`config.mk`:
```
export PLATFORM = ihp-sg13g2
export DESIGN_NAME = mem_arbiter
export DESIGN_NICKNAME = d
export VERILOG_FILES = /design/src/rtl/mem_arbiter_pkg.sv /design/src/rtl/mem_arbiter.sv
export SDC_FILE = /design/constraint.sdc
export NUM_CORES = 1
export LEC_CHECK = 0
export ABC_AREA = 1
export BUFFER_PORTS_ARGS = -buffer_cell sg13g2_buf_4
export CAP_MARGIN = 20
export CORE_MARGIN = 20
export CORE_UTILIZATION = 32
export CTS_CLUSTER_DIAMETER = 50
export DETAILED_ROUTE_END_ITERATION = 8
export PLACE_DENSITY = 0.95
export SYNTH_ARGS = -nofsm -noshare
export SYNTH_HDL_FRONTEND = slang
export SYNTH_SLANG_ARGS = --single-unit
```
`constraint.sdc`:
```
create_clock -name clk -period 1.2 [get_ports clk]
set_input_delay 0.06 -clock clk [delete_from_list [all_inputs] [get_ports clk]]
set_output_delay 0.06 -clock clk [all_outputs]
set_load 0.01 [all_outputs]
```
`src/rtl/mem_arbiter_pkg.sv`:
```
// rtl/mem_arbiter_pkg.sv - shared types for the instruction/data memory arbiter
package TypesPkg;

  typedef enum logic [1:0] {
    OWN_NONE = 2'd0,
    OWN_IF   = 2'd1,
    OWN_LS   = 2'd2
  } arb_owner_t;

  localparam int DEFAULT_MAX_LS_STREAK = 4;

endpackage

```
`src/rtl/mem_arbiter.sv`:
```
// rtl/mem_arbiter.sv - fetch vs load/store arbiter for one single-port memory
// Load/store wins ties until its streak hits MAX_LS_STREAK while a fetch waits.
module mem_arbiter
  import TypesPkg::*;
#(
  parameter int MAX_LS_STREAK = DEFAULT_MAX_LS_STREAK
) (
  input  logic        clk,
  input  logic        reset,
  input  logic        enable,
  input  logic        if_req,
  input  logic [31:0] if_addr,
  output logic        if_gnt,
  output logic        if_rvalid,
  output logic [31:0] if_rdata,
  input  logic        ls_req,
  input  logic        ls_we,
  input  logic [31:0] ls_addr,
  input  logic [31:0] ls_wdata,
  input  logic [3:0]  ls_be,
  output logic        ls_gnt,
  output logic        ls_rvalid,
  output logic [31:0] ls_rdata,
  output logic        mem_req,
  output logic        mem_we,
  output logic [31:0] mem_addr,
  output logic [31:0] mem_wdata,
  output logic [3:0]  mem_be,
  input  logic [31:0] mem_rdata
);

  localparam int STREAK_W = ($clog2(MAX_LS_STREAK + 1) > 3) ? $clog2(MAX_LS_STREAK + 1) : 3;
  localparam logic [STREAK_W-1:0] STREAK_MAX = STREAK_W'(MAX_LS_STREAK);

  arb_owner_t          owner_q, owner_d;
  logic [STREAK_W-1:0] streak_q, streak_d;
  logic                streak_full;
  logic                unused_addr_lsbs;

  assign unused_addr_lsbs = ^{if_addr[1:0], ls_addr[1:0]};

  always_ff @(posedge clk or negedge reset) begin
    if (!reset) begin
      owner_q  <= OWN_NONE;
      streak_q <= '0;
    end else begin
      owner_q  <= owner_d;
      streak_q <= streak_d;
    end
  end

  always_comb begin
    if_gnt      = 1'b0;
    ls_gnt      = 1'b0;
    mem_we      = 1'b0;
    mem_addr    = 32'h0;
    mem_wdata   = 32'h0;
    mem_be      = 4'h0;
    owner_d     = OWN_NONE;
    streak_d    = streak_q;
    streak_full = (streak_q == STREAK_MAX);

    if (enable && reset) begin
      ls_gnt = ls_req && !(if_req && streak_full);
      if_gnt = if_req && !ls_gnt;
    end
    mem_req = if_gnt | ls_gnt;

    if (ls_gnt) begin
      mem_we    = ls_we;
      mem_addr  = {ls_addr[31:2], 2'b00};
      mem_wdata = ls_wdata;
      mem_be    = ls_be;
    end else if (if_gnt) begin
      mem_addr  = {if_addr[31:2], 2'b00};
      mem_be    = 4'hF;
    end

    // The streak only measures how long a waiting fetch has been starved.
    if (!if_req || if_gnt) begin
      streak_d = '0;
    end else if (ls_gnt && !streak_full) begin
      streak_d = streak_q + 1'b1;
    end

    if (if_gnt) begin
      owner_d = OWN_IF;
    end else if (ls_gnt && !ls_we) begin
      owner_d = OWN_LS;
    end

    if_rvalid = (owner_q == OWN_IF);
    ls_rvalid = (owner_q == OWN_LS);
    if_rdata  = mem_rdata;
    ls_rdata  = mem_rdata;
  end

endmodule

```
==> flow_summary.json <==
{
  "status": "finished clean",
  "cts.sinks": 5,
  "synth_seq_cells": 5,
  "intPower_uw": 668,
  "power_uw": 893,
  "cpPeakStageDelay_ns": 0.19,
  "portBuffers": 173,
  "seqPwrFrac_pct": 30.7,
  "htree_num_levels": 1,
  "worstPathCellList": "nand2_1 > inv_1 > nand2_1 > nand2_2 > nor2_2 > inv_4 > buf_8 > buf_2 > nor2b_1 > buf_4",
  "critPathMaxFanout": 8,
  "power_per_cell_area_mw_per_mm2": 193,
  "die_h_um": 125,
  "tapCellCount": 0,
  "routed-via-count": 1935,
  "hold_violations": 0,
  "die_area_mm2": 0.0157,
  "syn_area_mm2": 0.00233,
  "fillers": 347,
  "core_area_mm2": 0.00674,
  "clockBufferDepth": 2,
  "switchingPower_uw": 225,
  "peakVddDrop_mv": 2.04,
  "syn-instance-count": 256,
  "syn-mean-instance-area_um2": 9.11,
  "area_growth_pct": 98.0,
  "multiInputGateArea_mm2": 0.00142,
  "critPathTopFamily": "simple AND/OR/NAND/NOR gates",
  "fmax_mhz": 890,
  "cpMostUsedCell": "nand2_1",
  "cp_num_buf_inv": 5,
  "cts_buffers": 3,
  "combinationalPowerShare_pct": 54.3,
  "antenna_cells": 0,
  "place_inst": 376,
  "fin_crit_sh_pct": 93.7,
  "holdBufCountCts": 0,
  "wl_metal3_um": 5540,
  "rsz0062_at_grt": "true",
  "max_cap_viol_count": 0,
  "drv_slew": 0,
  "critPathSlowestCell": "dfrbpq_2",
  "p_clk_share_pct": 15.0,
  "mostFrequentLayoutCells": "180 x buf_4, 50 x nand2_1, 32 x nand3_1",
  "hold_class": "primary input to flip-flop",
  "cp.arrival_ns": 1.06,
  "finalNonFillerCells": 384,
  "regArea_um2": 249,
  "drv_fanout": 0,
  "wl_um": 10900,
  "p_leak_nw": 185,
  "gp_congestion": 0.606,
  "synth_top_cell_area_share_pct": 24.9,
  "wl_metal4_um": 235,
  "grt.overflow.total": 0,
  "vias_per_cell": 5.04,
  "grt_pass1_vias": 1997,
  "grtUsageTotal_pct": 9.02,
  "drive_gt1_share_pct": 52.3,
  "finalNetCount": 523,
  "grt_max_degree": 9,
  "drc": 0,
  "rows": 21,
  "worst_setup_path_start_kind": "flip-flop",
  "critical_path_class": "flip-flop to primary output",
  "boundaryPins": 276,
  "ant_nets": 0,
  "start_util_pct": 34.6,
  "yosysWarnings": 1,
  "slew_headroom_pct": 93.7,
  "path_clk_slew_ns": 0.03,
  "fin_crit_ns": 1.12,
  "cp_data_required_time_ns": 1.14,
  "dr.pass1.iters": 4,
  "first_iter_violations": 92,
  "clk_latency_ns": 0.15,
  "cts_tree": "built",
  "wl_per_cell_um": 28.4,
  "worstMarginPinSlew_ns": 0.157,
  "swShare_pct": 25.2,
  "skew_ns": 0.000487,
  "synth.distinct_cells": 16,
  "dpl.hpwl_um": 9990,
  "die_w_um": 125,
  "final_common_cell": "buf_4",
  "antenna_found_initial": 0,
  "cts-root-buf": "buf_4",
  "synth_top_area_cell": "buf_1",
  "grt_first_pass_wirelength_um": 15400,
  "metal2Wirelength_um": 5110,
  "finalSetupViolCount": 0,
  "seq_area_frac_synth_pct": 10.5,
  "synthTopCellsByArea": "buf_1 25%, nand2_1 16%, nand4_1 14%",
  "crit_path_end_kind": "primary output"
}
==> metal layers <==
layer	up-vias	track usage, %	part of all wire, %
Metal5	-	0	0.0092
Metal4	2	0.570	2.2
Metal3	48	15.6	51
Metal2	857	20.6	47
Metal1	1028	-	-
==> registers in the layout, summed over array words and instances (netlist names) <==
register and flops:
owner_q 2, streak_q 3
==> through the flow <==
stage | hold WS, ns | TNS (ns) | setup slack [ns] | cell area, µm² | util (%)
2_1_floorplan | 0.116 | 0 | 0.339 | 2340 | -
3_3_place_gp | 0.120 | 0 | 0.164 | 4470 | 66.3
3_5_place_dp | 0.120 | 0 | 0.113 | 4470 | 66.3
4_1_cts | 0.0338 | -0.00659 | -0.00422 | 4520 | 67.0
5_1_grt | 0.0369 | -0.0202 | -0.00802 | 4620 | 68.4
6_report | 0.0364 | 0 | 0.0760 | 4620 | 68.4
==> power by group through the flow <==
stage	registers (mW)	clock network, mW	logic [mW]
CTS	0.271	0.135	0.475
global placement	0.272	0	0.459
finish	0.274	0.133	0.485
global route	0.278	0.145	0.520
floorplan	0.271	0	0.229
detailed placement	0.273	0	0.473
==> cell families (layout without fill, tap and decap cells) <==
family / after synthesis / in the layout / synth area share, %
AO/OA/AOI/OAI: 2 / 2 / 0.778
buffers and inverters: 92 / 219 / 29.4
flip-flops: 5 / 5 / 10.5
other: 1 / 2 / 0.311
AND/OR/NAND/NOR: 156 / 156 / 59.0
==> repair_timing <==
action | CTS | global route
endpoints found under the setup margin | 9 | 46
setup buffers | 0 | 5
gates resized for setup | 1 | 20
pin swaps | 0 | 2
==> synth_stat cells (all sizes together) <==
| cell type | n |
|---|---|
| nand2b | 2 |
| a21oi | 2 |
| dfrbpq | 5 |
| tielo | 1 |
| nor2b | 36 |
| inv | 6 |
| nand3 | 32 |
| buf | 86 |
| nand4 | 30 |
| nor2 | 5 |
| nand2 | 51 |
==> path summary, 6_finish.rpt <==
kind / startpoint / to / slack, ns / depth (start not counted)
hold reg to reg: streak_q[0] / streak_q[0] / 0.34 / 2
min in group asynchronous: reset / streak_q[2] / 0.10 / 1
hold / removal: ls_we / owner_q[1] / 0.04 / 2
setup / recovery: streak_q[2] / mem_wdata[16] / 0.08 / 10
setup reg to reg: streak_q[2] / streak_q[1] / 0.26 / 9
max in group asynchronous: reset / owner_q[0] / 1.08 / 1
==> final cells by class <==
cell class	instances	area share, %
clock inverters	1	0.118
repair buffers	209	61.7
inverters	6	0.825
clock buffers	3	0.943
flip-flops and latches	5	5.39
tie cells	2	0.314
multi-input cells	158	30.7
(Power assumes the default switching activity.)
